This design was run with a modified .lib file in place of the original IHP SG13G2 PDK's. Gate delays, capacitances and power were changed (see the excerpt below), so these are not the results of the original IHP SG13G2. The PDK's .lef, .gds and wire RC files are unchanged.

==> config.mk <==
export PLATFORM = ihp-sg13g2
export DESIGN_NAME = i2c_txn_sequencer_flat
export DESIGN_NICKNAME = d
export VERILOG_FILES = /design/src/rtl/i2c_pkg.sv /design/src/rtl/i2c_txn_sequencer_if.sv /design/src/rtl/i2c_rr_arbiter.sv /design/src/rtl/i2c_txn_sequencer.sv /design/src/flat_wrapper.sv
export SDC_FILE = /design/constraint.sdc
export NUM_CORES = 1
export LEC_CHECK = 0
export BUFFER_PORTS_ARGS = -buffer_cell sg13g2_buf_2
export CORE_MARGIN = 18
export CORE_UTILIZATION = 50
export CTS_CLUSTER_DIAMETER = 200
export DETAILED_ROUTE_END_ITERATION = 16
export LIB_FILES = /design/modified/sg13g2_stdcell_typ_1p20V_25C.lib
export PLACE_DENSITY = 0.79
export SYNTH_ARGS = -nofsm -noshare
export SYNTH_HDL_FRONTEND = slang
export SYNTH_SLANG_ARGS = --single-unit
==> constraint.sdc <==
create_clock -name clk_i -period 3.6 [get_ports clk_i]
set_input_delay 0.18 -clock clk_i [delete_from_list [all_inputs] [get_ports clk_i]]
set_output_delay 0.18 -clock clk_i [all_outputs]
set_load 0.1 [all_outputs]
==> src/rtl/i2c_pkg.sv <==
// i2c_pkg: shared command, error and state encodings plus the address width for the I2C transaction sequencer
package i2c_pkg;
  localparam int I2C_ADDR_W = 7;
  typedef enum logic [2:0] {CMD_START, CMD_STOP, CMD_WRITE, CMD_READ_ACK, CMD_READ_NAK} cmd_e;
  typedef enum logic [1:0] {ERR_OK, ERR_ADDR, ERR_DATA, ERR_AL} err_e;
  typedef enum logic [2:0] {S_IDLE, S_START, S_ADDR, S_WDATA, S_RDATA, S_STOP, S_DONE} state_e;
endpackage

==> src/rtl/i2c_txn_sequencer_if.sv <==
// i2c_txn_sequencer_if: requester-side transfer posting and I2C master command/response bus; master = sequencer view, slave = requesters plus core view
interface i2c_txn_sequencer_if #(parameter int NUM_REQ = 2, parameter int LEN_W = 4);
  logic [NUM_REQ-1:0]       req_i;
  logic [7*NUM_REQ-1:0]     addr_i;
  logic [NUM_REQ-1:0]       rw_i;
  logic [LEN_W*NUM_REQ-1:0] len_i;
  logic [8*NUM_REQ-1:0]     wdata_i;
  logic [NUM_REQ-1:0]       gnt_o;
  logic                     wdata_rd_o;
  logic [7:0]               rdata_o;
  logic                     rdata_valid_o;
  logic                     done_o;
  logic [1:0]               err_o;
  logic [2:0]               cmd_o;
  logic [7:0]               cmd_data_o;
  logic                     cmd_valid_o;
  logic                     cmd_ready_i;
  logic                     rsp_valid_i;
  logic                     rsp_nak_i;
  logic                     rsp_al_i;
  logic [7:0]               rsp_data_i;
  modport master (
    input  req_i, addr_i, rw_i, len_i, wdata_i, cmd_ready_i, rsp_valid_i, rsp_nak_i, rsp_al_i, rsp_data_i,
    output gnt_o, wdata_rd_o, rdata_o, rdata_valid_o, done_o, err_o, cmd_o, cmd_data_o, cmd_valid_o
  );
  modport slave (
    output req_i, addr_i, rw_i, len_i, wdata_i, cmd_ready_i, rsp_valid_i, rsp_nak_i, rsp_al_i, rsp_data_i,
    input  gnt_o, wdata_rd_o, rdata_o, rdata_valid_o, done_o, err_o, cmd_o, cmd_data_o, cmd_valid_o
  );
endinterface

==> src/rtl/i2c_rr_arbiter.sv <==
// i2c_rr_arbiter: combinational round-robin pick; req/ptr in, one-hot gnt of first requester at or after ptr out
module i2c_rr_arbiter #(parameter int NUM_REQ = 2) (
  input  logic [NUM_REQ-1:0]         req,
  input  logic [$clog2(NUM_REQ)-1:0] ptr,
  output logic [NUM_REQ-1:0]         gnt
);
  localparam int PW = $clog2(NUM_REQ);
  logic [PW-1:0] j;
  logic found;
  always_comb begin
    gnt = '0;
    j = '0;
    found = 1'b0;
    for (int i = 0; i < NUM_REQ; i++) begin
      j = PW'((int'(ptr) + i) % NUM_REQ);
      if (!found && req[j]) begin
        gnt[j] = 1'b1;
        found = 1'b1;
      end
    end
  end
endmodule

==> src/rtl/i2c_txn_sequencer.sv <==
// i2c_txn_sequencer: round-robin sequencer turning posted transfers into START/addr/data/STOP core commands; clk_i, rst_i (sync active-low), bus (master modport)
module i2c_txn_sequencer import i2c_pkg::*; #(parameter int NUM_REQ = 2, parameter int LEN_W = 4) (
  input logic clk_i,
  input logic rst_i,
  i2c_txn_sequencer_if.master bus
);
  localparam int PW = $clog2(NUM_REQ);
  state_e st;
  err_e code;
  logic [PW-1:0] rr_ptr, gidx, aidx;
  logic [NUM_REQ-1:0] arb;
  logic [I2C_ADDR_W-1:0] addr;
  logic rw;
  logic [LEN_W-1:0] cnt;
  logic take;
  logic [I2C_ADDR_W-1:0] addr_a [NUM_REQ];
  logic [LEN_W-1:0] len_a [NUM_REQ];
  logic [7:0] wd_a [NUM_REQ];
  for (genvar g = 0; g < NUM_REQ; g++) begin : g_unpack
    assign addr_a[g] = bus.addr_i[g*I2C_ADDR_W +: I2C_ADDR_W];
    assign len_a[g] = bus.len_i[g*LEN_W +: LEN_W];
    assign wd_a[g] = bus.wdata_i[g*8 +: 8];
  end
  i2c_rr_arbiter #(.NUM_REQ(NUM_REQ)) u_arb (.req(bus.req_i), .ptr(rr_ptr), .gnt(arb));
  always_comb begin
    aidx = '0;
    for (int i = 0; i < NUM_REQ; i++) if (arb[i]) aidx = PW'(i);
  end
  // a response landing on the handshake cycle itself counts as accepted
  assign take = bus.rsp_valid_i && (!bus.cmd_valid_o || bus.cmd_ready_i);
  assign bus.wdata_rd_o = bus.cmd_valid_o && bus.cmd_ready_i && st == S_WDATA;
  always_ff @(posedge clk_i) begin
    if (!rst_i) begin
      st <= S_IDLE;
      code <= ERR_OK;
      rr_ptr <= '0;
      gidx <= '0;
      addr <= '0;
      rw <= 1'b0;
      cnt <= '0;
      bus.gnt_o <= '0;
      bus.cmd_o <= '0;
      bus.cmd_data_o <= '0;
      bus.cmd_valid_o <= 1'b0;
      bus.rdata_o <= '0;
      bus.rdata_valid_o <= 1'b0;
      bus.done_o <= 1'b0;
      bus.err_o <= '0;
    end else begin
      bus.done_o <= 1'b0;
      bus.err_o <= '0;
      bus.rdata_valid_o <= 1'b0;
      if (bus.cmd_valid_o && bus.cmd_ready_i) bus.cmd_valid_o <= 1'b0;
      if (st == S_IDLE || st == S_DONE) begin
        st <= S_IDLE;
        if (|bus.req_i) begin
          st <= S_START;
          bus.gnt_o <= arb;
          gidx <= aidx;
          addr <= addr_a[aidx];
          rw <= bus.rw_i[aidx];
          cnt <= len_a[aidx];
          code <= ERR_OK;
          bus.cmd_o <= CMD_START;
          bus.cmd_valid_o <= 1'b1;
        end
      end else if (take && (bus.rsp_al_i || st == S_STOP)) begin
        // lost arbitration means the bus is not ours, so finish without a STOP
        st <= S_DONE;
        bus.done_o <= 1'b1;
        bus.err_o <= bus.rsp_al_i ? ERR_AL : code;
        bus.gnt_o <= '0;
        rr_ptr <= (gidx == PW'(NUM_REQ - 1)) ? '0 : gidx + 1'b1;
      end else if (take) begin
        bus.cmd_valid_o <= 1'b1;
        case (st)
          S_START: begin
            st <= S_ADDR;
            bus.cmd_o <= CMD_WRITE;
            bus.cmd_data_o <= {addr, rw};
          end
          S_ADDR: begin
            st <= bus.rsp_nak_i ? S_STOP : rw ? S_RDATA : S_WDATA;
            code <= bus.rsp_nak_i ? ERR_ADDR : ERR_OK;
            bus.cmd_o <= bus.rsp_nak_i ? CMD_STOP : !rw ? CMD_WRITE : cnt == '0 ? CMD_READ_NAK : CMD_READ_ACK;
            bus.cmd_data_o <= wd_a[gidx];
          end
          S_WDATA: begin
            st <= (bus.rsp_nak_i || cnt == '0) ? S_STOP : S_WDATA;
            code <= bus.rsp_nak_i ? ERR_DATA : ERR_OK;
            bus.cmd_o <= (bus.rsp_nak_i || cnt == '0) ? CMD_STOP : CMD_WRITE;
            bus.cmd_data_o <= wd_a[gidx];
            cnt <= cnt - 1'b1;
          end
          S_RDATA: begin
            bus.rdata_o <= bus.rsp_data_i;
            bus.rdata_valid_o <= 1'b1;
            st <= cnt == '0 ? S_STOP : S_RDATA;
            bus.cmd_o <= cnt == '0 ? CMD_STOP : cnt == LEN_W'(1) ? CMD_READ_NAK : CMD_READ_ACK;
            cnt <= cnt - 1'b1;
          end
          default: begin
            st <= S_IDLE;
            bus.cmd_valid_o <= 1'b0;
          end
        endcase
      end
    end
  end
endmodule

==> src/flat_wrapper.sv <==
// flat-port wrapper written by rule: the top's interface ports become plain ports
module i2c_txn_sequencer_flat import i2c_pkg::*;
#(parameter int NUM_REQ = 2, parameter int LEN_W = 4)
  (clk_i, rst_i, bus_req_i, bus_addr_i, bus_rw_i, bus_len_i, bus_wdata_i, bus_cmd_ready_i, bus_rsp_valid_i, bus_rsp_nak_i, bus_rsp_al_i, bus_rsp_data_i, bus_gnt_o, bus_wdata_rd_o, bus_rdata_o, bus_rdata_valid_o, bus_done_o, bus_err_o, bus_cmd_o, bus_cmd_data_o, bus_cmd_valid_o);
  i2c_txn_sequencer_if #(.NUM_REQ(NUM_REQ), .LEN_W(LEN_W)) bus_i ();
  input logic clk_i;
  input logic rst_i;
  input wire logic [$bits(bus_i.req_i)-1:0] bus_req_i;
  input wire logic [$bits(bus_i.addr_i)-1:0] bus_addr_i;
  input wire logic [$bits(bus_i.rw_i)-1:0] bus_rw_i;
  input wire logic [$bits(bus_i.len_i)-1:0] bus_len_i;
  input wire logic [$bits(bus_i.wdata_i)-1:0] bus_wdata_i;
  input wire logic [$bits(bus_i.cmd_ready_i)-1:0] bus_cmd_ready_i;
  input wire logic [$bits(bus_i.rsp_valid_i)-1:0] bus_rsp_valid_i;
  input wire logic [$bits(bus_i.rsp_nak_i)-1:0] bus_rsp_nak_i;
  input wire logic [$bits(bus_i.rsp_al_i)-1:0] bus_rsp_al_i;
  input wire logic [$bits(bus_i.rsp_data_i)-1:0] bus_rsp_data_i;
  output wire logic [$bits(bus_i.gnt_o)-1:0] bus_gnt_o;
  output wire logic [$bits(bus_i.wdata_rd_o)-1:0] bus_wdata_rd_o;
  output wire logic [$bits(bus_i.rdata_o)-1:0] bus_rdata_o;
  output wire logic [$bits(bus_i.rdata_valid_o)-1:0] bus_rdata_valid_o;
  output wire logic [$bits(bus_i.done_o)-1:0] bus_done_o;
  output wire logic [$bits(bus_i.err_o)-1:0] bus_err_o;
  output wire logic [$bits(bus_i.cmd_o)-1:0] bus_cmd_o;
  output wire logic [$bits(bus_i.cmd_data_o)-1:0] bus_cmd_data_o;
  output wire logic [$bits(bus_i.cmd_valid_o)-1:0] bus_cmd_valid_o;
  assign bus_i.req_i = bus_req_i;
  assign bus_i.addr_i = bus_addr_i;
  assign bus_i.rw_i = bus_rw_i;
  assign bus_i.len_i = bus_len_i;
  assign bus_i.wdata_i = bus_wdata_i;
  assign bus_i.cmd_ready_i = bus_cmd_ready_i;
  assign bus_i.rsp_valid_i = bus_rsp_valid_i;
  assign bus_i.rsp_nak_i = bus_rsp_nak_i;
  assign bus_i.rsp_al_i = bus_rsp_al_i;
  assign bus_i.rsp_data_i = bus_rsp_data_i;
  assign bus_gnt_o = bus_i.gnt_o;
  assign bus_wdata_rd_o = bus_i.wdata_rd_o;
  assign bus_rdata_o = bus_i.rdata_o;
  assign bus_rdata_valid_o = bus_i.rdata_valid_o;
  assign bus_done_o = bus_i.done_o;
  assign bus_err_o = bus_i.err_o;
  assign bus_cmd_o = bus_i.cmd_o;
  assign bus_cmd_data_o = bus_i.cmd_data_o;
  assign bus_cmd_valid_o = bus_i.cmd_valid_o;
  i2c_txn_sequencer #(.NUM_REQ(NUM_REQ), .LEN_W(LEN_W)) u_core (.clk_i(clk_i), .rst_i(rst_i), .bus(bus_i));
endmodule
==> ihp-sg13g2_excerpts/config.mk <==
# From ihp-sg13g2/config.mk (excerpt)
# The design's config.mk overrides what is set with ?=.
export DONT_USE_CELLS += \
sg13g2_lgcp_1 \
sg13g2_sighold \
sg13g2_slgcp_1 \
sg13g2_dfrbp_2
export IO_PLACER_V ?= Metal2
export IO_PLACER_H ?= Metal3
export CORE_MARGIN ?= 17.5
export PLACE_DENSITY ?= 0.65
export MIN_ROUTING_LAYER    ?= Metal2
export MAX_ROUTING_LAYER    ?= Metal5
==> ihp-sg13g2_excerpts/tech.lef <==
# From ihp-sg13g2/lef/sg13g2_tech.lef (excerpt)
LAYER Metal1
  TYPE ROUTING ;
  DIRECTION HORIZONTAL ;
  PITCH 0.42 ;
  WIDTH 0.16 ;
END Metal1
LAYER Metal2
  TYPE ROUTING ;
  DIRECTION VERTICAL ;
  PITCH 0.48 ;
  WIDTH 0.20 ;
END Metal2
LAYER Metal3
  TYPE ROUTING ;
  DIRECTION HORIZONTAL ;
  PITCH 0.42 ;
  WIDTH 0.20 ;
END Metal3
LAYER Metal4
  TYPE ROUTING ;
  DIRECTION VERTICAL ;
  PITCH 0.48 ;
  WIDTH 0.20 ;
END Metal4
LAYER Metal5
  TYPE ROUTING ;
  DIRECTION HORIZONTAL ;
  PITCH 0.42 ;
  WIDTH 0.20 ;
END Metal5
# From ihp-sg13g2/lef/sg13g2_stdcell.lef (excerpt)
SITE CoreSite
  CLASS CORE ;
  SIZE 0.48 BY 3.78 ;
END CoreSite
==> ihp-sg13g2_excerpts/setRC.tcl <==
# From ihp-sg13g2/setRC.tcl (excerpt)
# kohm/um and pF/um, for estimates until the routed wires are extracted.
set_layer_rc -layer Metal2 -resistance 2.53519E-03 -capacitance 1.69121E-04
set_layer_rc -layer Metal3 -resistance 1.54329E-03 -capacitance 1.82832E-04
set_layer_rc -layer Metal4 -resistance 6.31424E-04 -capacitance 1.66454E-04
set_layer_rc -layer Metal5 -resistance 6.84051E-04 -capacitance 8.57431E-05
set_wire_rc -signal -resistance 2.07259E-03 -capacitance 1.73072E-04
set_wire_rc -clock -resistance 2.48603E-03 -capacitance 1.44812E-04
==> ihp-sg13g2_excerpts/modified/cells.lib <==
/* modified .lib (not the original values) */
/* Excerpt of the modified library that the flow read. It holds, for a selection of cell families,
   the type with the most total area after synthesis (run 1). Some cells of the worst setup path
   after layout (run 1) are included. Some of that path's arcs have their delay table, with only the
   index points near the path's slews and loads. The other tables are samples, cut to their first
   index points. Everything else is left out. */
/* /design/modified/sg13g2_stdcell_typ_1p20V_25C.lib (modified) */
library (sg13g2_stdcell_typ_1p20V_25C) {
  delay_model : table_lookup;
  capacitive_load_unit (1,pf);
  leakage_power_unit : "1pW";
  time_unit : "1ns";
  voltage_unit : "1V";
  nom_voltage : 1.2;
  power_lut_template (POWER_7x7ds1) {
    variable_1 : input_transition_time;
    variable_2 : total_output_net_capacitance;
  }
  lu_table_template (TIMING_DELAY_7x7ds1) {
    variable_1 : input_net_transition;
    variable_2 : total_output_net_capacitance;
  }
  power_lut_template (passive_POWER_7x1ds1) {
    variable_1 : input_transition_time;
  }
  cell (sg13g2_a21oi_1) {
    area : 9.072;
    cell_leakage_power : 72.1205;
    pin (Y) {
      direction : "output";
      function : "!((A1*A2)+B1)";
      timing () {
        related_pin : "A1";
        timing_sense : negative_unate;
        timing_type : combinational;
        cell_rise (TIMING_DELAY_7x7ds1) {
          index_1 ("0.0186, 0.0966, 0.174");
          index_2 ("0.001, 0.0234, 0.039");
          values ( \
            "0.0539467, 0.205508, 0.309046", \
            "0.083545, 0.242836, 0.346862", \
            "0.0997471, 0.27422, 0.379569" \
          );
        }
      }
    }
    pin (A1) {
      direction : "input";
      capacitance : 0.00274267;
    }
    pin (A2) {
      direction : "input";
      capacitance : 0.00277504;
    }
    pin (B1) {
      direction : "input";
      capacitance : 0.00261924;
    }
  }
  cell (sg13g2_and2_1) {
    area : 9.072;
    cell_leakage_power : 63.3006;
    pin (X) {
      direction : "output";
      function : "(A*B)";
      timing () {
        related_pin : "A";
        timing_sense : positive_unate;
        timing_type : combinational;
        cell_rise (TIMING_DELAY_7x7ds1) {
          index_1 ("0.0186, 0.0966");
          index_2 ("0.001, 0.0234, 0.039");
          values ( \
            "0.0696124, 0.141836, 0.187724", \
            "0.103412, 0.176657, 0.222466" \
          );
        }
      }
    }
    pin (A) {
      direction : "input";
      capacitance : 0.00274596;
    }
    pin (B) {
      direction : "input";
      capacitance : 0.00273901;
    }
  }
  cell (sg13g2_buf_1) {
    area : 7.2576;
    pin (X) {
      direction : "output";
      function : "A";
      timing () {
        related_pin : "A";
        timing_sense : positive_unate;
        timing_type : combinational;
        cell_fall (TIMING_DELAY_7x7ds1) {
          index_1 ("0.0186, 0.0966");
          index_2 ("0.0234, 0.039, 0.0648");
          values ( \
            "0.143495, 0.189889, 0.266223", \
            "0.189041, 0.235523, 0.311918" \
          );
        }
      }
    }
    pin (A) {
      direction : "input";
      capacitance : 0.00212759;
    }
  }
  cell (sg13g2_buf_2) {
    area : 9.072;
    pin (X) {
      direction : "output";
      function : "A";
      timing () {
        related_pin : "A";
        timing_sense : positive_unate;
        timing_type : combinational;
        cell_rise (TIMING_DELAY_7x7ds1) {
          index_1 ("0.0966, 0.174");
          index_2 ("0.0468, 0.078, 0.1296");
          values ( \
            "0.219082, 0.277225, 0.372854", \
            "0.253271, 0.311503, 0.40725" \
          );
        }
      }
    }
    pin (A) {
      direction : "input";
      capacitance : 0.0024621;
    }
  }
  cell (sg13g2_buf_8) {
    area : 23.5872;
    cell_leakage_power : 623.421;
    pin (X) {
      direction : "output";
      function : "A";
    }
    pin (A) {
      direction : "input";
      capacitance : 0.00805183;
    }
  }
  cell (sg13g2_dfrbpq_1) {
    area : 48.9888;
    cell_leakage_power : 382.887;
    pin (Q) {
      direction : "output";
      function : "IQ";
      timing () {
        related_pin : "CLK";
        timing_sense : non_unate;
        timing_type : rising_edge;
        cell_fall (TIMING_DELAY_7x7ds1) {
          index_1 ("0.0186, 0.0966");
          index_2 ("0.0234, 0.039");
          values ( \
            "0.223756, 0.260792", \
            "0.264133, 0.301315" \
          );
        }
      }
    }
    pin (CLK) {
      direction : "input";
      capacitance : 0.00216035;
      internal_power () {
        rise_power (passive_POWER_7x1ds1) {
          index_1 ("0.0186, 0.0966, 0.174");
          values ( \
            "0.0173435, 0.016737, 0.0167784" \
          );
        }
      }
    }
    pin (D) {
      direction : "input";
      capacitance : 0.0011073;
    }
    pin (RESET_B) {
      direction : "input";
      capacitance : 0.00396759;
    }
    ff (IQ,IQN) {
      clear : "RESET_B'";
      clocked_on : "CLK";
      next_state : "D";
    }
  }
  cell (sg13g2_inv_1) {
    area : 5.4432;
    cell_leakage_power : 30.2415;
    pin (Y) {
      direction : "output";
      function : "!(A)";
      timing () {
        related_pin : "A";
        timing_sense : negative_unate;
        timing_type : combinational;
        cell_rise (TIMING_DELAY_7x7ds1) {
          index_1 ("0.0186, 0.0966, 0.174");
          index_2 ("0.001, 0.0234, 0.039");
          values ( \
            "0.0222099, 0.0916887, 0.138388", \
            "0.0430201, 0.137569, 0.186129", \
            "0.053416, 0.173912, 0.228136" \
          );
        }
      }
    }
    pin (A) {
      direction : "input";
      capacitance : 0.00246601;
    }
  }
  cell (sg13g2_mux2_1) {
    area : 18.144;
    cell_leakage_power : 162.584;
    pin (X) {
      direction : "output";
      function : "(!S*A0)+(S*A1)";
      timing () {
        related_pin : "A0";
        timing_sense : positive_unate;
        timing_type : combinational;
        cell_rise (TIMING_DELAY_7x7ds1) {
          index_1 ("0.0186, 0.0966, 0.174");
          index_2 ("0.001, 0.0234, 0.039");
          values ( \
            "0.0785401, 0.148746, 0.192875", \
            "0.113845, 0.184382, 0.228606", \
            "0.13787, 0.209294, 0.253661" \
          );
        }
      }
      internal_power () {
        related_pin : "S";
        rise_power (POWER_7x7ds1) {
          index_1 ("0.0186, 0.0966");
          index_2 ("0.001, 0.0234");
          values ( \
            "0.0129798, 0.013524", \
            "0.0128492, 0.0133658" \
          );
        }
      }
    }
    pin (A0) {
      direction : "input";
      capacitance : 0.00286397;
    }
    pin (A1) {
      direction : "input";
      capacitance : 0.00297115;
    }
    pin (S) {
      direction : "input";
      capacitance : 0.00520182;
    }
  }
  cell (sg13g2_nand2_1) {
    area : 7.2576;
    cell_leakage_power : 71.4961;
    pin (Y) {
      direction : "output";
      function : "!(A*B)";
    }
    pin (A) {
      direction : "input";
      capacitance : 0.0026262;
    }
    pin (B) {
      direction : "input";
      capacitance : 0.00271009;
    }
  }
  cell (sg13g2_nand3b_1) {
    area : 12.7008;
    pin (Y) {
      direction : "output";
      function : "!(!A_N*B*C)";
      timing () {
        related_pin : "A_N";
        timing_sense : positive_unate;
        timing_type : combinational;
        cell_fall (TIMING_DELAY_7x7ds1) {
          index_1 ("0.0186, 0.0966, 0.174");
          index_2 ("0.001, 0.0234");
          values ( \
            "0.113461, 0.318945", \
            "0.160486, 0.365999", \
            "0.189427, 0.39505" \
          );
        }
      }
    }
    pin (A_N) {
      direction : "input";
      capacitance : 0.00202253;
    }
    pin (B) {
      direction : "input";
      capacitance : 0.00270551;
    }
    pin (C) {
      direction : "input";
      capacitance : 0.00272075;
    }
  }
  cell (sg13g2_nor2_1) {
    area : 7.2576;
    cell_leakage_power : 54.7295;
    pin (Y) {
      direction : "output";
      function : "!(A+B)";
      timing () {
        related_pin : "A";
        timing_sense : negative_unate;
        timing_type : combinational;
        cell_rise (TIMING_DELAY_7x7ds1) {
          index_1 ("0.0966, 0.174, 0.3294, 0.6408");
          index_2 ("0.001, 0.0234, 0.039");
          values ( \
            "0.080701, 0.250969, 0.361769", \
            "0.0965156, 0.284371, 0.396584", \
            "0.115872, 0.343126, 0.463232", \
            "0.139203, 0.436322, 0.576368" \
          );
        }
      }
      internal_power () {
        related_pin : "B";
        rise_power (POWER_7x7ds1) {
          index_1 ("0.0186, 0.0966, 0.174");
          index_2 ("0.001, 0.0234");
          values ( \
            "0.0029629, 0.00351708", \
            "0.00285225, 0.00318111", \
            "0.00305664, 0.00315177" \
          );
        }
      }
    }
    pin (A) {
      direction : "input";
      capacitance : 0.00255417;
    }
    pin (B) {
      direction : "input";
      capacitance : 0.00245201;
    }
  }
  cell (sg13g2_o21ai_1) {
    area : 9.072;
    cell_leakage_power : 72.1848;
    pin (Y) {
      direction : "output";
      function : "!((A1+A2)*B1)";
      timing () {
        related_pin : "A1";
        timing_sense : negative_unate;
        timing_type : combinational;
        cell_rise (TIMING_DELAY_7x7ds1) {
          index_1 ("0.0186, 0.0966");
          index_2 ("0.001, 0.0234");
          values ( \
            "0.111625, 0.373457", \
            "0.159232, 0.427573" \
          );
        }
      }
    }
    pin (A1) {
      direction : "input";
      capacitance : 0.00313554;
    }
    pin (A2) {
      direction : "input";
      capacitance : 0.00310676;
    }
    pin (B1) {
      direction : "input";
      capacitance : 0.00298496;
    }
  }
  cell (sg13g2_or3_1) {
    area : 12.7008;
    cell_leakage_power : 71.9346;
    pin (X) {
      direction : "output";
      function : "(A+B+C)";
      timing () {
        related_pin : "A";
        timing_sense : positive_unate;
        timing_type : combinational;
        cell_rise (TIMING_DELAY_7x7ds1) {
          index_1 ("0.0186, 0.0966, 0.174");
          index_2 ("0.001, 0.0234");
          values ( \
            "0.101999, 0.208871", \
            "0.166598, 0.274094", \
            "0.210518, 0.319738" \
          );
        }
      }
    }
    pin (A) {
      direction : "input";
      capacitance : 0.00246452;
    }
    pin (B) {
      direction : "input";
      capacitance : 0.00240125;
    }
    pin (C) {
      direction : "input";
      capacitance : 0.00228293;
    }
  }
  cell (sg13g2_tiehi) {
    area : 7.2576;
    cell_leakage_power : 45.2916;
    pin (L_HI) {
      direction : "output";
      function : "1";
    }
  }
  cell (sg13g2_xnor2_1) {
    area : 14.5152;
    cell_leakage_power : 105.174;
    pin (Y) {
      direction : "output";
      function : "!(A^B)";
      timing () {
        related_pin : "A";
        timing_sense : non_unate;
        timing_type : combinational;
        cell_rise (TIMING_DELAY_7x7ds1) {
          index_1 ("0.0186, 0.0966");
          index_2 ("0.001, 0.0234, 0.039");
          values ( \
            "0.0728908, 0.249796, 0.370305", \
            "0.109797, 0.292901, 0.413898" \
          );
        }
      }
    }
    pin (A) {
      direction : "input";
      capacitance : 0.00522826;
    }
    pin (B) {
      direction : "input";
      capacitance : 0.00473213;
    }
  }
}
Results with the modified .lib:
* After elaboration in Yosys (flattened, before gate mapping)
Index checks and enable logic that the tools add are counted.
** Cells by class
- $add $sub $neg :: 3
- Magnitude comparators :: 7
- Equality and inequality tests :: 9
- Muxes and demuxes :: 69
- Bitwise gates (word level) :: 7
- Reduce and logical (&&, ||, !) cells :: 37
** Operator list (count)
- $mux W3 :: 15
- $mux W4 :: 8
- $mux W2 :: 12
- $mux W8 :: 3
- $pmux W3 S4 :: 2
- $mux W1 :: 22
- $mux W7 :: 3
- $reduce_and A4 Y1 :: 5
- $pmux W8 S2 :: 1
- $eq A3 B3 Y1 const B :: 3
- $reduce_bool A2 Y1 :: 4
- $reduce_or A2 Y1 :: 4
- $reduce_or A4 Y1 :: 2
- $logic_and A1 B1 Y1 :: 7
- $eq A3 B2 Y1 const B :: 2
- $lt A1 B2 Y1 const B :: 3
- $reduce_and A2 Y1 :: 3
- $reduce_bool A3 Y1 :: 2
- $reduce_bool A5 Y1 :: 1
- $eq A4 B1 Y1 const B :: 1
- $ge A2 B2 Y1 const B :: 2
- $logic_not A4 Y1 :: 1
- $logic_or A1 B1 Y1 :: 4
- $not A1 Y1 :: 4
- other kinds (13) :: 18
** Storage, ports and cells
- Flip-flop bits (word level) :: 45
- Input bits :: 56
- Output and inout port bits :: 27
- Word-level logic and storage cells :: 147

* Longest topological paths before layout
Gate-level depths: netlist (run 1).
- Depth after elaboration :: 14
- Gate-level depth with buffers :: 7

* Hierarchy
A second synthesis (run 1) with hierarchy kept.
** Second synthesis, totals
- Cells, all modules :: 311
- Area total of the unflattened synthesis :: 4840.8 um2
** By module, submodules not included
- i2c_txn_sequencer :: times used 1, cells each 307, area each 4808.2 um2
- i2c_rr_arbiter :: times used 1, cells each 4, area each 32.7 um2

* Worst setup path after synthesis (run 1)
No wires, ideal clock.
- Path kind :: flip-flop to output port
- Start :: reg u_core.bus.cmd_valid_o (netlist name)
- End :: out bus_wdata_rd_o
- Data arrival time :: 1455 ps
- Required time :: 3420 ps
- Path slack :: 1965 ps
- Stages on the path, launching flop included :: 3
- Path buffers :: 0
- Cell sequence :: dfrbpq_1 -> nand2_1 -> nor2_1
** Between the ends
- Cells in the longest elaborated chain, start to end :: 2
** RTL lines
- $logic_and A1 B1 Y1 (2 in series) :: RTL line i2c_txn_sequencer.sv:31 : assign bus.wdata_rd_o = bus.cmd_valid_o && bus.cmd_ready_i && st == S_WDATA;
- to (decl) :: RTL line flat_wrapper.sv:19 : output wire logic [$bits(bus_i.wdata_rd_o)-1:0] bus_wdata_rd_o;
No other way between the ends.

* Worst setup path after layout (run 1)
- Start :: reg u_core.st[2]
- End :: out bus_wdata_rd_o
** Between the ends
- Cells in the longest elaborated chain, start to end :: 2
** RTL lines
- from (decl) :: RTL line i2c_txn_sequencer.sv:8 : state_e st;
- from (signal assigned) :: RTL line i2c_txn_sequencer.sv:83 : st <= bus.rsp_nak_i ? S_STOP : rw ? S_RDATA : S_WDATA;
- from (signal assigned) :: RTL line i2c_txn_sequencer.sv:89 : st <= (bus.rsp_nak_i || cnt == '0) ? S_STOP : S_WDATA;
- from (signal assigned) :: RTL line i2c_txn_sequencer.sv:98 : st <= cnt == '0 ? S_STOP : S_RDATA;
- $eq A3 B2 Y1 :: RTL line i2c_txn_sequencer.sv:31
- $logic_and A1 B1 Y1 :: RTL line i2c_txn_sequencer.sv:31
No other way between the ends.

* The excerpt's cells in the synthesized netlist (run 1)
** Instances and area
- dfrbpq_1 :: count 45, area of all instances 2204.5 um2
- mux2_1 :: count 22, area of all instances 399.2 um2
- nor2_1 :: count 39, area of all instances 283.0 um2
- a21oi_1 :: count 24, area of all instances 217.7 um2
- o21ai_1 :: count 20, area of all instances 181.4 um2
- nand2_1 :: count 22, area of all instances 159.7 um2
- and2_1 :: count 16, area of all instances 145.2 um2
- or3_1 :: count 10, area of all instances 127.0 um2
- buf_8 :: count 3, area of all instances 70.8 um2
- buf_1 :: count 8, area of all instances 58.1 um2
- buf_2 :: count 6, area of all instances 54.4 um2
- inv_1 :: count 10, area of all instances 54.4 um2
- xnor2_1 :: count 1, area of all instances 14.5 um2
- nand3b_1 :: count 1, area of all instances 12.7 um2
- tiehi :: count 1, area of all instances 7.3 um2
- types not in the excerpt (17) :: count 71, area of all instances 776.6 um2
- all cells :: count 299, area of all instances 4766.4 um2

* Cell delays on the worst setup path of the routed design (run 1)
With extracted wires. A load is pins plus wire; the timer also models wire resistance, so a delay can differ from the table's value at that load.
** Launch
- Path kind :: flip-flop to output port
- Clock arrival at the launching flip-flop :: 0.3114 ns
** Arc by arc
- dfrbpq_1 :: arc CLK to Q, edge in and out rise to fall, input wire delay 0.0000 ns, slew at the input 0.0540 ns, load capacitance 0.0275 pF, arc delay 0.2515 ns, output arrival 0.5629 ns
- buf_1 :: arc A to X, edge in and out fall to fall, input wire delay 0.0003 ns, slew at the input 0.0961 ns, load capacitance 0.0267 pF, arc delay 0.1984 ns, output arrival 0.7616 ns
- nand3b_1 :: arc A_N to Y, edge in and out fall to fall, input wire delay 0.0002 ns, slew at the input 0.1184 ns, load capacitance 0.0198 pF, arc delay 0.3411 ns, output arrival 1.1030 ns
- nor2_1 :: arc A to Y, edge in and out fall to rise, input wire delay 0.0004 ns, slew at the input 0.2839 ns, load capacitance 0.0062 pF, arc delay 0.1605 ns, output arrival 1.2638 ns
- buf_2 :: arc A to X, edge in and out rise to rise, input wire delay 0.0001 ns, slew at the input 0.1184 ns, load capacitance 0.1027 pF, arc delay 0.3317 ns, output arrival 1.5955 ns
** At the end point
- Data arrival time :: 1.5970 ns
- Required time :: 3.4200 ns
- Path slack :: 1.8230 ns

Results with the modified .lib:
==> results of run 1 <==
-- registers in the layout, summed over array words and instances (netlist names), 2 cells and up --
| register | flops |
|---|---|
| u_core.bus.err_o | 2 |
| u_core.bus.rdata_o | 8 |
| u_core.st | 3 |
| u_core.bus.cmd_o | 3 |
| u_core.cnt | 4 |
| u_core.bus.gnt_o | 2 |
| u_core.bus.cmd_data_o | 8 |
| u_core.code | 2 |
| u_core.addr | 7 |
-- worst reg2reg max path: cells and delay by family (launching register included) --
family                 cells  stage delay (ns)
DFF                        1             0.21
and+or+nand+nor            2             0.35
AOI/OAI and AO/OA          2             0.65
buffers and inverters      1             0.43
-- cell families after synthesis --
logic type      count (synthesis)  share of synthesized area
simple gates                  143                     0.2668
compound gates                 58                     0.1264
flops                          45                     0.4625
buf+inv                        28                    0.05291
mux                            22                    0.08375
xor+xnor                        2                   0.006091
other cells                     1                   0.001523
-- final cells by class --
cell class | instances | area [um2]
inverters | 10 | 54.43
repair buffers | 102 | 889.1
multi-input cells | 225 | 2302
fillers | 491 | 3233
clock buffers | 12 | 152.4
tie cells | 45 | 326.6
flip-flops and latches | 45 | 2205
-- power by group through the flow --
stage	Clock, W	Combinational, W	Sequential, W
3_5_place_dp	0	0.000366	0.00122
3_3_place_gp	0	0.000361	0.00122
2_1_floorplan	0	0.000235	0.00127
6_report	0.000221	0.000369	0.00120
5_1_grt	0.000247	0.000402	0.00120
4_1_cts	0.000228	0.000367	0.00120
-- cell usage in the layout (no fill, tap or decap) --
cell | Yosys | layout
sg13g2_o21ai_1 | 20 | 20
sg13g2_buf_1 | 8 | 23
sg13g2_and3_1 | 1 | 1
sg13g2_nand2_1 | 22 | 22
sg13g2_or2_1 | 4 | 4
sg13g2_inv_1 | 10 | 10
sg13g2_buf_2 | 6 | 82
sg13g2_a21oi_2 | 1 | 1
sg13g2_tiehi | 1 | 45
sg13g2_or3_1 | 10 | 10
sg13g2_nand4_1 | 2 | 2
sg13g2_nand2b_1 | 8 | 8
sg13g2_mux2_1 | 22 | 22
sg13g2_buf_4 | 1 | 9
sg13g2_and2_1 | 16 | 16
sg13g2_nand3_1 | 3 | 3
sg13g2_nand3b_1 | 1 | 1
sg13g2_nand2b_2 | 2 | 2
sg13g2_nor2_2 | 2 | 2
sg13g2_dfrbpq_1 | 45 | 45
sg13g2_nor2_1 | 39 | 39
sg13g2_nor4_1 | 1 | 1
sg13g2_nor3_1 | 15 | 15
sg13g2_xnor2_1 | 1 | 1
sg13g2_nor2b_1 | 14 | 14
sg13g2_nand2_2 | 1 | 1
sg13g2_a21oi_1 | 24 | 24
sg13g2_nor3_2 | 1 | 1
sg13g2_nor4_2 | 1 | 1
sg13g2_a221oi_1 | 13 | 13
sg13g2_xor2_1 | 1 | 1
-- worst paths after layout --
check                               startpoint                    end  slack, ns
worst max-delay path              u_core.st[2]         bus_wdata_rd_o       1.82
worst min-delay path                     rst_i  u_core.bus.rdata_o[3]       0.07
worst max register to register   u_core.rr_ptr    u_core.bus.gnt_o[1]       1.83
worst min register to register  u_core.code[0]    u_core.bus.err_o[0]       0.34
-- through the flow --
| step | utilization | setup slack [ns] |
|---|---|---|
| final | 0.6471 | 1.823 |
| after global routing | 0.6471 | 1.646 |
| after CTS | 0.6471 | 1.813 |
| after detailed placement | 0.6305 | 1.727 |
| after global placement | 0.6305 | 1.845 |
| after floorplan | - | 1.965 |
-- per-layer routing --
metal / vias to the layer above / global-route usage / part of all wire
Metal1: 1297 / - / -
Metal2: 991 / 0.2007 / 0.56
Metal3: 41 / 0.1141 / 0.42
Metal4: 0 / 0 / 0.019
Metal5: - / 0 / 0
-- cells in the mapped netlist, types with 2 or more instances --
master / number
sg13g2_buf_2: 6
sg13g2_buf_1: 8
sg13g2_inv_1: 10
sg13g2_nand2_1: 22
sg13g2_o21ai_1: 20
sg13g2_nand4_1: 2
sg13g2_nand2b_2: 2
sg13g2_dfrbpq_1: 45
sg13g2_buf_8: 3
sg13g2_mux2_1: 22
sg13g2_nor2_1: 39
sg13g2_a21oi_1: 24
sg13g2_nor2_2: 2
sg13g2_or3_1: 10
sg13g2_nand2b_1: 8
sg13g2_nor2b_1: 14
sg13g2_and2_1: 16
sg13g2_or2_1: 4
sg13g2_nor3_1: 15
sg13g2_nand3_1: 3
sg13g2_a221oi_1: 13
==> run summary, run 1 <==
The cell depth of the worst setup path is 4. The H-tree generated during clock tree synthesis spans 3 levels. For this block, the routed nets add up to 9621 um of wire. Among cell families on the critical path, the largest total delay comes from buffers and inverters.

The area growth from synthesis to layout is 24.40%. The clock period minus worst slack is 1.777 ns, and the power density relative to cell area is 301.9 mW/mm2. The logs give 15000 um for the wire length of the first global-routing pass and 0.07603 for the global-route usage over all layers. Summed over all layers, the global routing overflow is 0. The run gives 0.7388 as the tightest slew margin relative to the limit. The tools report the required time of the worst setup path as 3.42 ns. After synthesis, the cell types taking the most area are sg13g2_dfrbpq_1 (46%), sg13g2_mux2_1 (8.4%), sg13g2_nor2_1 (5.9%).

Clock tree synthesis selected as its root buffer the cell sg13g2_buf_4. In this run the power spent charging and discharging nets is 0.0003316 W. The synthesis-stage register bit count was 45.

Post-synthesis cell type with the largest combined area: sg13g2_dfrbpq_1. Gates resized during post-CTS repair numbered 0. Routed wire length per instance: 21.92 um.

The final layout contains 494 nets. The post-route setup TNS is 0 ns, and the sequential area share after synthesis is 0.4625. The run gives 0 as the setup-violating endpoint count in the final report. Slew of the pin with the lowest slew margin: 0.6549 ns. The critical path is of the register to primary output type.

The signal on the critical path passes through buf_1 > nand3b_1 > nor2_1 > buf_2. The count of antenna diodes in the layout was 0; the final hold violation count was 0. The max-capacitance violation count came out at 0.

The static leakage was 175.6 nW. The tools report the length of the first detailed-routing pass in iterations as 4. The run gives 0.671 as the sequential share of power.

The switching power as a share of total power works out to 0.1852. The hold-critical path depth was 2; the clock-pin slew of the registers on the worst-case setup and hold paths was 0.05 ns. Data arrives at the worst endpoint at 1.60 ns. Timing would allow up to 562.8 MHz. For the number of instances in the placed design, the log shows 427. On the critical path, the stage with the largest delay is an instance of sg13g2_nand3b_1.

Setup repair after global routing left no endpoint under its margin. After the first detailed-routing iteration, the DRC count stood at 85. After detailed routing, the wire length on Metal2 is 5390 um. The most used flip-flop cell after synthesis is sg13g2_dfrbpq_1. The detail route stage leaves a number of antenna-violating nets equal to 0. The worst setup path is captured at a primary output. The number of pins exceeding their max-slew limit in the final report was 0; the starting utilization of the core area was 0.5202. CTS saw 45 sinks. Die extent in y: 133.6 um. In this run the tool buffered the top-level ports with 82 buffer cells.

The wire length on Metal3 came out at 4049 um. The internal power summed over all cells was 0.001458 W; the relative contribution of the clock network to total power was 0.124. The number of global-route vias before repair was 2447. The flow ran to the end, and the final reports show no timing, DRC or antenna violations. After synthesis, the netlist uses 32 different library cells. The maximum root-to-sink buffer count was 2. The logs give 9 for the number of buffers created by CTS and 0.32 ns for the worst-skew pair later-pin latency. The proportion of netlist area held by the largest area contributor is 0.4625, and the die outline area is 0.01786 mm2.

The routed layout has 2329 vias. Number of antenna violations at the first check in global routing: 0. The top fanout value on the critical path is 7, and the Metal4 layer wire length in the routed design is 181 um.

The total setup buffers inserted after CTS is 0. Filler-free cell count of the finished design: 439. The startpoint kind of the worst setup timing path was a register. In this run the cell area measured after placement is 0.005777 mm2.

The width of the die was 133.6 um. TritonCTS built the clock tree. IR analysis of the VDD net gives a maximum drop of 0.003648 V. The worst hold path belongs to the class input port to register. The share of post-route cells with drive strength above 1 works out to 0.2255. For the pin count of the biggest net entering global routing, the log shows 9. The well-tap cell count is 0, and the total DRC errors in the routed layout is 0. The critical path contains buffers and inverters numbering 2 combined. The largest single stage delay on the critical path is 0.34 ns. The count of yosys warnings during synthesis is 1, and the number of cells traversed by the worst register-to-register path is 5.

The run gives 0.009163 mm2 as the core region area. The post-detailed-route via-to-cell ratio is 5.305. The combinational group share of total power was 0.206; the sum of internal, switching and leakage power was 0.001790 W.

After synthesis, the mean cell area works out to 15.94 um2. The detailed placement HPWL came out at 7993 um. The row count came out at 25. Routability-driven placement finished with a final weighted congestion of 0.4970.

The count of hold buffers inserted by post-cts repair came out at 0. The max-fanout violation count came out at 0. The worst setup skew after layout is 0.008437 ns. Final hold analysis gives a worst-case slack of 0.07426 ns. The final design instance area without fill is 0.005929 mm2.

In this run the count of I/O pins placed on the die edge is 83. The ratio of final minimum period to clock period came out at 0.4936. The cell count after synthesis was 299; the area of the mapped netlist was 0.004766 mm2.
No activity file was read; power rests on OpenSTA's default activity.
==> run 2: changes to the inputs <==
--- a/config.mk
+++ b/config.mk
@@ -7,11 +7,11 @@
 export LEC_CHECK = 0
 export BUFFER_PORTS_ARGS = -buffer_cell sg13g2_buf_2
 export CORE_MARGIN = 18
-export CORE_UTILIZATION = 50
+export CORE_UTILIZATION = 48
 export CTS_CLUSTER_DIAMETER = 200
 export DETAILED_ROUTE_END_ITERATION = 16
 export LIB_FILES = /design/modified/sg13g2_stdcell_typ_1p20V_25C.lib
-export PLACE_DENSITY = 0.79
+export PLACE_DENSITY = 0.8
 export SYNTH_ARGS = -nofsm -noshare
 export SYNTH_HDL_FRONTEND = slang
 export SYNTH_SLANG_ARGS = --single-unit
==> constraint.sdc (replaced) <==
create_clock -name clk_i -period 1.62 [get_ports clk_i]
set_input_delay 0.081 -clock clk_i [delete_from_list [all_inputs] [get_ports clk_i]]
set_output_delay 0.081 -clock clk_i [all_outputs]
set_load 0.1 [all_outputs]
Results with the modified .lib:
==> run summary, run 2 (synthesized netlist as in run 1, its figures left out) <==
The run gives 0 (unchanged) as the max-fanout violation count. The global-route usage over all layers was 0.07458 (-0.001443); the final layout net count was 508 (+2.8%). The share of post-route cells with drive strength above 1 is 0.2340 (+0.008483), and the slew of the pin with the lowest slew margin is 0.4003 ns (-0.2546 ns). The tools report the post-route setup TNS as 0 ns (unchanged). For the wire length the detailed router placed on Metal2, the log shows 5358 um (-0.59%). The endpoint identified for the worst register-to-register timing path is u_core.bus.rdata_o[5]. The startpoint identified for the worst register-to-register timing path is u_core.st[0].

The clock-pin slew of the registers on the worst-case setup and hold paths is 0.06 ns (about the same). The tools report the worst min-delay path startpoint as bus_rsp_data_i[0]. The total routed wirelength was 9817 um (+2.0%). The worst-skew pair later-pin latency is 0.32 ns (about the same). The flow ran to the end, and the final reports show no timing, DRC or antenna violations. The static leakage came out at 203.5 nW (+16%).

The die extent in y is 135.7 um (+1.5%), and the well-tap cell count is 0 (unchanged). The tools report the total DRC errors in the routed layout as 0 (unchanged). The run gives 9 (unchanged) as the number of buffers created by CTS. The path with the worst hold slack has its endpoint at u_core.bus.rdata_o[0]. The post-route core utilization was 0.6208 (-0.02636); the number of antenna violations at the first check in global routing was 0 (unchanged). The hold-critical path depth was 3 (+1); the area overhead of the layout relative to synthesis was 27.18%.

For the wire length on Metal3, the log shows 4169 um (+3.0%). The tools report the die outline area as 0.01840 mm2 (+3.0%). The pin count of the biggest net entering global routing was 9 (unchanged); the arrival time of data at the critical path endpoint was 1.68 ns (+0.08 ns). The ratio of final minimum period to clock period came out at 0.9107.

TritonCTS built the clock tree. The tools report the row count as 26 (+4.0%). The fmax is 677.8 MHz, and the top-level I/O count is 83 (unchanged). The buffering stage count on the worst path with inverters included was 2 (unchanged); the maximum root-to-sink buffer count was 2 (unchanged). Worst setup skew after layout: 0.008430 ns (-0.000006110 ns).

The register-to-register setup slack is 0.14 ns (-1.69 ns). The final hold violation count was 0 (unchanged). For the core region area, the log shows 0.009765 mm2 (+6.6%). Leaving out fill and tap cells, the most frequent cells in the layout are sg13g2_buf_2 (85), sg13g2_tiehi (45), sg13g2_dfrbpq_1 (43). Type of the worst setup path: register to register. By instance count, the cell type seen most on the critical path is sg13g2_buf_1. The largest stage delay on the critical path was 0.31 ns (-0.03 ns).

Walking the worst path, the cells encountered are buf_1 > nor2_1 > nand2_1 > buf_1 > mux2_1 > and2_1. The tools report the final hold slack as 0.05056 ns (-0.02370 ns). The tools report the setup-violating endpoint count in the final report as 0 (unchanged). The power density relative to cell area is 662.3 mW/mm2 (+120%), and the antenna violation net count after detailed routing is 0 (unchanged). The count of antenna diodes in the layout was 0 (unchanged); the width of the die was 135.7 um (+1.5%).

The classification of the worst-slack hold path is input port to register. The required time of the worst setup path is 1.82 ns (-1.60 ns). The cell depth of the worst setup path was 6 (+2); the starting utilization of the core area was 0.4881 (-0.03209).

The CTS H-tree depth was 3 (unchanged); the port buffer count was 82 (unchanged). The category of cells accounting for the largest share of critical-path delay was buffers and inverters. The cell at the slowest stage of the critical path is sg13g2_buf_1. The largest registers in the layout are u_core.bus.cmd_data_o: 8 flops, u_core.bus.rdata_o: 8 flops, u_core.addr: 7 flops. The top fanout value on the critical path was 8 (+1); the Metal4 layer wire length in the routed design was 288 um (+59%).

The via total after detailed routing is 2452 (+5.3%), and the TritonCTS sink count is 45 (unchanged). Detailed placement HPWL: 7811 um (-2.3%). The cell sitting at the root of the clock tree is a sg13g2_buf_4. The post-detailed-route via-to-cell ratio was 5.413 (+2.0%); the number of global-route vias before repair was 2473 (+1.1%). The logs give 0.5261 (+5.9%) for the placer congestion estimate and 4 (unchanged) for the length of the first detailed-routing pass in iterations.

The logs give 103 (+21%) for the first-iteration detailed-routing DRC count and 0 (unchanged) for the global-route congestion overflow total. STA classifies the critical path startpoint as a register. The routed wire length per instance is 21.67 um (-1.1%).

The maximum vdd drop was 0.006290 V (+72%); the clock period minus worst slack was 1.475 ns. The tightest slew margin relative to the limit is 0.8404 (+0.1015), and the number of cells traversed by the worst register-to-register path is 6 (+1). The run gives 15260 um (+1.8%) as the wire length of the first global-routing pass. STA classifies the critical path endpoint as a register. The library cell used most frequently in the layout, excluding fill and tap cells, is sg13g2_buf_2. Max-capacitance violation count: 0 (unchanged). Number of pins exceeding their max-slew limit in the final report: 0 (unchanged).
run 2: worst max-delay path by stage:
stage                                 startpoint                    end  slack [ns]
after floorplan           u_core.bus.cmd_valid_o  u_core.bus.rdata_o[0]        0.03
after global placement              u_core.st[2]          u_core.cnt[2]        0.07
after detailed placement            u_core.st[2]          u_core.cnt[2]        0.02
after CTS                           u_core.st[2]          u_core.cnt[2]       0.002
after global routing                u_core.st[1]    u_core.bus.gnt_o[1]       -0.01
final                               u_core.st[0]  u_core.bus.rdata_o[5]        0.14
run 2: through the flow:
| step | std cells | cell area, um2 | power (W) | setup WS (ns) |
|---|---|---|---|---|
| 3_5_place_dp | 434 | 5830 | 0.003533 | 0.01658 |
| 5_1_grt | 453 | 6062 | 0.004160 | -0.01194 |
| 4_1_cts | 447 | 5998 | 0.004001 | 0.002051 |
| 2_1_floorplan | 343 | 5086 | 0.003340 | 0.03042 |
| 6_report | 453 | 6062 | 0.004015 | 0.1447 |
| 3_3_place_gp | 434 | 5830 | 0.003516 | 0.07091 |
run 2: where the power goes:
group          internal, W  total, W  switching, W
Clock             0.000272  0.000486      0.000214
Combinational     0.000388  0.000858      0.000471
Sequential         0.00261   0.00267     0.0000613
run 2: per-layer routing:
layer	share of wire	global-route usage	vias up
Metal1	-	-	1326
Metal2	0.55	0.1897	1055
Metal3	0.42	0.1154	71
Metal4	0.029	0.002067	0
Metal5	0	0	-
run 2: layout make-up:
| class | instances | area [um2] |
|---|---|---|
| Multi-Input combinational cell | 225 | 2308 |
| Timing Repair Buffer | 116 | 1012 |
| Tie cell | 45 | 326.6 |
| Clock buffer | 12 | 152.4 |
| Sequential cell | 45 | 2208 |
| Fill cell | 524 | 3703 |
| Inverter | 10 | 54.43 |
run 2: worst reg2reg max path, stage delays in order, from the launching register on:
cell             delay, ns
sg13g2_dfrbpq_1       0.29
sg13g2_buf_1          0.23
sg13g2_nor2_1         0.13
sg13g2_nand2_1        0.10
sg13g2_buf_1          0.31
sg13g2_mux2_1         0.23
sg13g2_and2_1         0.08
run 2: what timing repair did:
item                                    CTS  global route
endpoints found under the hold margin     3             0
setup buffers                             0             6
endpoints found under the setup margin    0            24
gates resized for setup                   0             6
hold buffers                              1             0
==> run 3: changes to the inputs <==
--- a/config.mk
+++ b/config.mk
@@ -11,7 +11,7 @@
 export CTS_CLUSTER_DIAMETER = 200
 export DETAILED_ROUTE_END_ITERATION = 16
 export LIB_FILES = /design/modified/sg13g2_stdcell_typ_1p20V_25C.lib
-export PLACE_DENSITY = 0.8
+export PLACE_DENSITY = 0.78
 export SYNTH_ARGS = -nofsm -noshare
 export SYNTH_HDL_FRONTEND = slang
 export SYNTH_SLANG_ARGS = --single-unit
Results with the modified .lib:
==> run summary, run 3 (synthesized netlist as in run 1, its figures left out) <==
The critical path goes through xor2_1 > or2_1 > or2_1 > o21ai_1 > and2_1. For the count of antenna diodes in the layout, the log shows 0 (unchanged). The tools report the required time of the worst setup path as 1.81 ns (about the same).

The endpoint of the worst hold-timing path was u_core.bus.rdata_o[7]. Tracing the worst setup path back leads to its startpoint at u_core.st[2]. The well-tap cell count was 0 (unchanged).

The top-level I/O count was 83 (unchanged). The logs give 0.07481 (+0.0002248) for the global-route usage over all layers and 0 (unchanged) for the max-fanout violation count. Register-to-register setup slack: 0.11 ns (-0.03 ns).

The width of the die is 135.7 um (unchanged). The run gives 0 (unchanged) as the global-route congestion overflow total. The tools report the placer congestion estimate as 0.5071 (-3.6%). The tools report the final layout net count as 503 (-0.98%).

The hold-critical path depth came out at 3 (unchanged). The critical path's most frequent cell was sg13g2_or2_1. The run gives 2492 (+0.77%) as the number of global-route vias before repair.

The tools report the antenna violation net count after detailed routing as 0 (unchanged). Post-detailed-route via-to-cell ratio: 5.248 (-3.0%). The die outline area was 0.01840 mm2 (unchanged). Core region area: 0.009765 mm2 (unchanged). The tools report the number of antenna violations at the first check in global routing as 0 (unchanged).

For the number of pins exceeding their max-slew limit in the final report, the log shows 0 (unchanged). The worst setup path is captured at a register. The post-route setup TNS was 0 ns (unchanged); the static leakage was 199.2 nW (-2.1%). The tools report the startpoint kind of the worst setup timing path as a register. The clock period minus worst slack was 1.508 ns (+0.03313 ns); the row count was 26 (unchanged). The starting utilization of the core area was 0.4881 (unchanged); the wire length of the first global-routing pass was 15470 um (+1.3%).

For the worst-skew pair later-pin latency, the log shows 0.31 ns (about the same). In this run the critical register-to-register path is launched from u_core.st[2]. The ratio of final minimum period to clock period came out at 0.9311 (+0.02045). The run gives 45 (unchanged) as the TritonCTS sink count.

The type of the worst setup path was register to register. The maximum vdd drop is 0.007516 V (+19%). Clock tree synthesis selected as its root buffer the cell sg13g2_buf_4.

The run gives 0.002306 mm2 (about the same) as the multi-input combinational cell area. Leaving out fill and tap cells, the most frequent cells in the layout are sg13g2_buf_2 (85), sg13g2_dfrbpq_1 (45), sg13g2_tiehi (45). The share of post-route cells with drive strength above 1 works out to 0.2344 (+0.0003794). The total DRC errors in the routed layout was 0 (unchanged).

The die extent in y is 135.7 um (unchanged), and the first-iteration detailed-routing DRC count is 106 (+2.9%). The tightest slew margin relative to the limit was 0.8580 (+0.01767). The maximum root-to-sink buffer count was 2 (unchanged). The detailed placement HPWL is 7996 um (+2.4%). The logs give 3 (unchanged) for the CTS H-tree depth and 0 (unchanged) for the setup-violating endpoint count in the final report. Setup repair after global routing could not meet its margin everywhere. Max-capacitance violation count: 0 (unchanged). The worst setup skew after layout is 0.003690 ns (-0.004740 ns), and the length of the first detailed-routing pass in iterations is 4 (unchanged). The power density relative to cell area works out to 663.6 mW/mm2 (+0.19%). The sequential cell area in the final layout is 0.002205 mm2 (-0.16%), and the arrival time of data at the critical path endpoint is 1.70 ns (+0.02 ns).

The category of cells accounting for the largest share of critical-path delay was simple AND/OR/NAND/NOR gates. The buffering stage count on the worst path with inverters included was 0 (-2). Final-layout fill cell count: 550 (+5.0%). The cell at the slowest stage of the critical path was sg13g2_or2_1. The run gives 9807 um (-0.10%) as the total routed wirelength.

Leaving out fill and tap cells, the most frequent cell in the layout is sg13g2_buf_2. The fmax is 663.0 MHz (-2.2%). The number of cells traversed by the worst register-to-register path was 5 (-1); the final hold violation count was 0 (unchanged). Worst min-delay path startpoint: bus_rsp_data_i[7]. The run gives 9 (unchanged) as the number of buffers created by CTS. The routed wire length per instance was 21.89 um (+1.0%); the via total after detailed routing was 2351 (-4.1%). Largest stage delay on the critical path: 0.36 ns (+0.05 ns). The port buffer count is 82 (unchanged).

TritonCTS built the clock tree. The cell depth of the worst setup path was 5 (-1). The flow ran to the end, and the final reports show no timing, DRC or antenna violations. The tightest min-delay check is of the input port to register type. The sum of internal, switching and leakage power was 0.004006 W (-0.23%). The largest registers in the layout are u_core.bus.cmd_data_o: 8 flops, u_core.bus.rdata_o: 8 flops, u_core.addr: 7 flops. The tools report the worst reg2reg path endpoint as u_core.bus.gnt_o[1].

The slew of the pin with the lowest slew margin came out at 0.3560 ns (-0.04431 ns). Top fanout value on the critical path: 7 (-1). The area overhead of the layout relative to synthesis came out at 26.65%. Clock-pin slew of the registers on the worst-case setup and hold paths: 0.06 ns (about the same).

Pin count of the biggest net entering global routing: 9 (unchanged).
run 3: cell count changes in the layout (fill, tap and decap cells not counted):
| cell | before | now |
|---|---|---|
| sg13g2_a21oi_1 | 23 | 24 |
| sg13g2_dfrbpq_1 | 43 | 45 |
| sg13g2_nand2_2 | 1 | 2 |
| sg13g2_a21oi_2 | 2 | 1 |
| sg13g2_dfrbpq_2 | 2 | 0 |
| sg13g2_nand2_1 | 22 | 21 |
| sg13g2_buf_1 | 32 | 26 |
| sg13g2_buf_8 | 0 | 1 |
run 3: worst register-to-register path, delay by kind of cell, from the launching register on:
family           cells  stage delay [ns]
AO/OA/AOI/OAI        1             0.11
flip-flops           1             0.26
XOR/XNOR             1             0.30
AND/OR/NAND/NOR      3             0.73
run 3: area by class of cell:
class                      count  share of cell area
clock buffer                  12             0.02525
inverter                      10            0.009017
multi-input combinational    225              0.3820
sequential                    45              0.3652
tie                           45             0.05410
timing repair buffer         111              0.1644
run 3: how the worst max path moves through the flow:
| stage | to | slack [ns] |
|---|---|---|
| 6_report | u_core.bus.gnt_o[1] | 0.11 |
| 5_1_grt | u_core.bus.gnt_o[1] | -0.002 |
| 4_1_cts | bus_wdata_rd_o | 0.04 |
| 3_3_place_gp | u_core.bus.cmd_data_o[4] | 0.06 |
| 3_5_place_dp | u_core.bus.cmd_data_o[4] | 0.08 |
| 2_1_floorplan | u_core.bus.rdata_o[0] | 0.03 |
run 3: report_power, final:
group | internal, W | total (W) | switching (W)
Sequential | 0.00261 | 0.00267 | 0.0000588
Combinational | 0.000382 | 0.000855 | 0.000472
Clock | 0.000272 | 0.000485 | 0.000212
Total | 0.00326 | 0.00401 | 0.000744
run 3: what timing repair did:
item                                    CTS  global route
pin swaps                                 0             3
resized for setup                         1             6
gates cloned                              0             0
hold buffers                              1             0
setup buffers                             0             2
endpoints found under the setup margin    1            13
hold endpoints to repair                  2             0
run 3: per-stage QoR:
stage / cells / hold WS (ns) / utilization / instance area, um2 / setup slack [ns]
global placement: 433 / 0.2921 / 0.5964 / 5824 / 0.06217
CTS: 446 / 0.04295 / 0.6143 / 5998 / 0.04042
detailed placement: 433 / 0.2993 / 0.5964 / 5824 / 0.07534
finish: 448 / 0.05448 / 0.6182 / 6037 / 0.1116
global route: 448 / 0.02652 / 0.6182 / 6037 / -0.002179
floorplan: 343 / 0.2236 / - / 5086 / 0.03042
run 3: layer usage:
| layer | vias up | global-route usage | routed length [um] |
|---|---|---|---|
| Metal5 | - | 0 | 0 |
| Metal4 | 0 | 0 | 177 |
| Metal3 | 41 | 0.1079 | 3938 |
| Metal2 | 991 | 0.2026 | 5691 |
| Metal1 | 1319 | - | - |
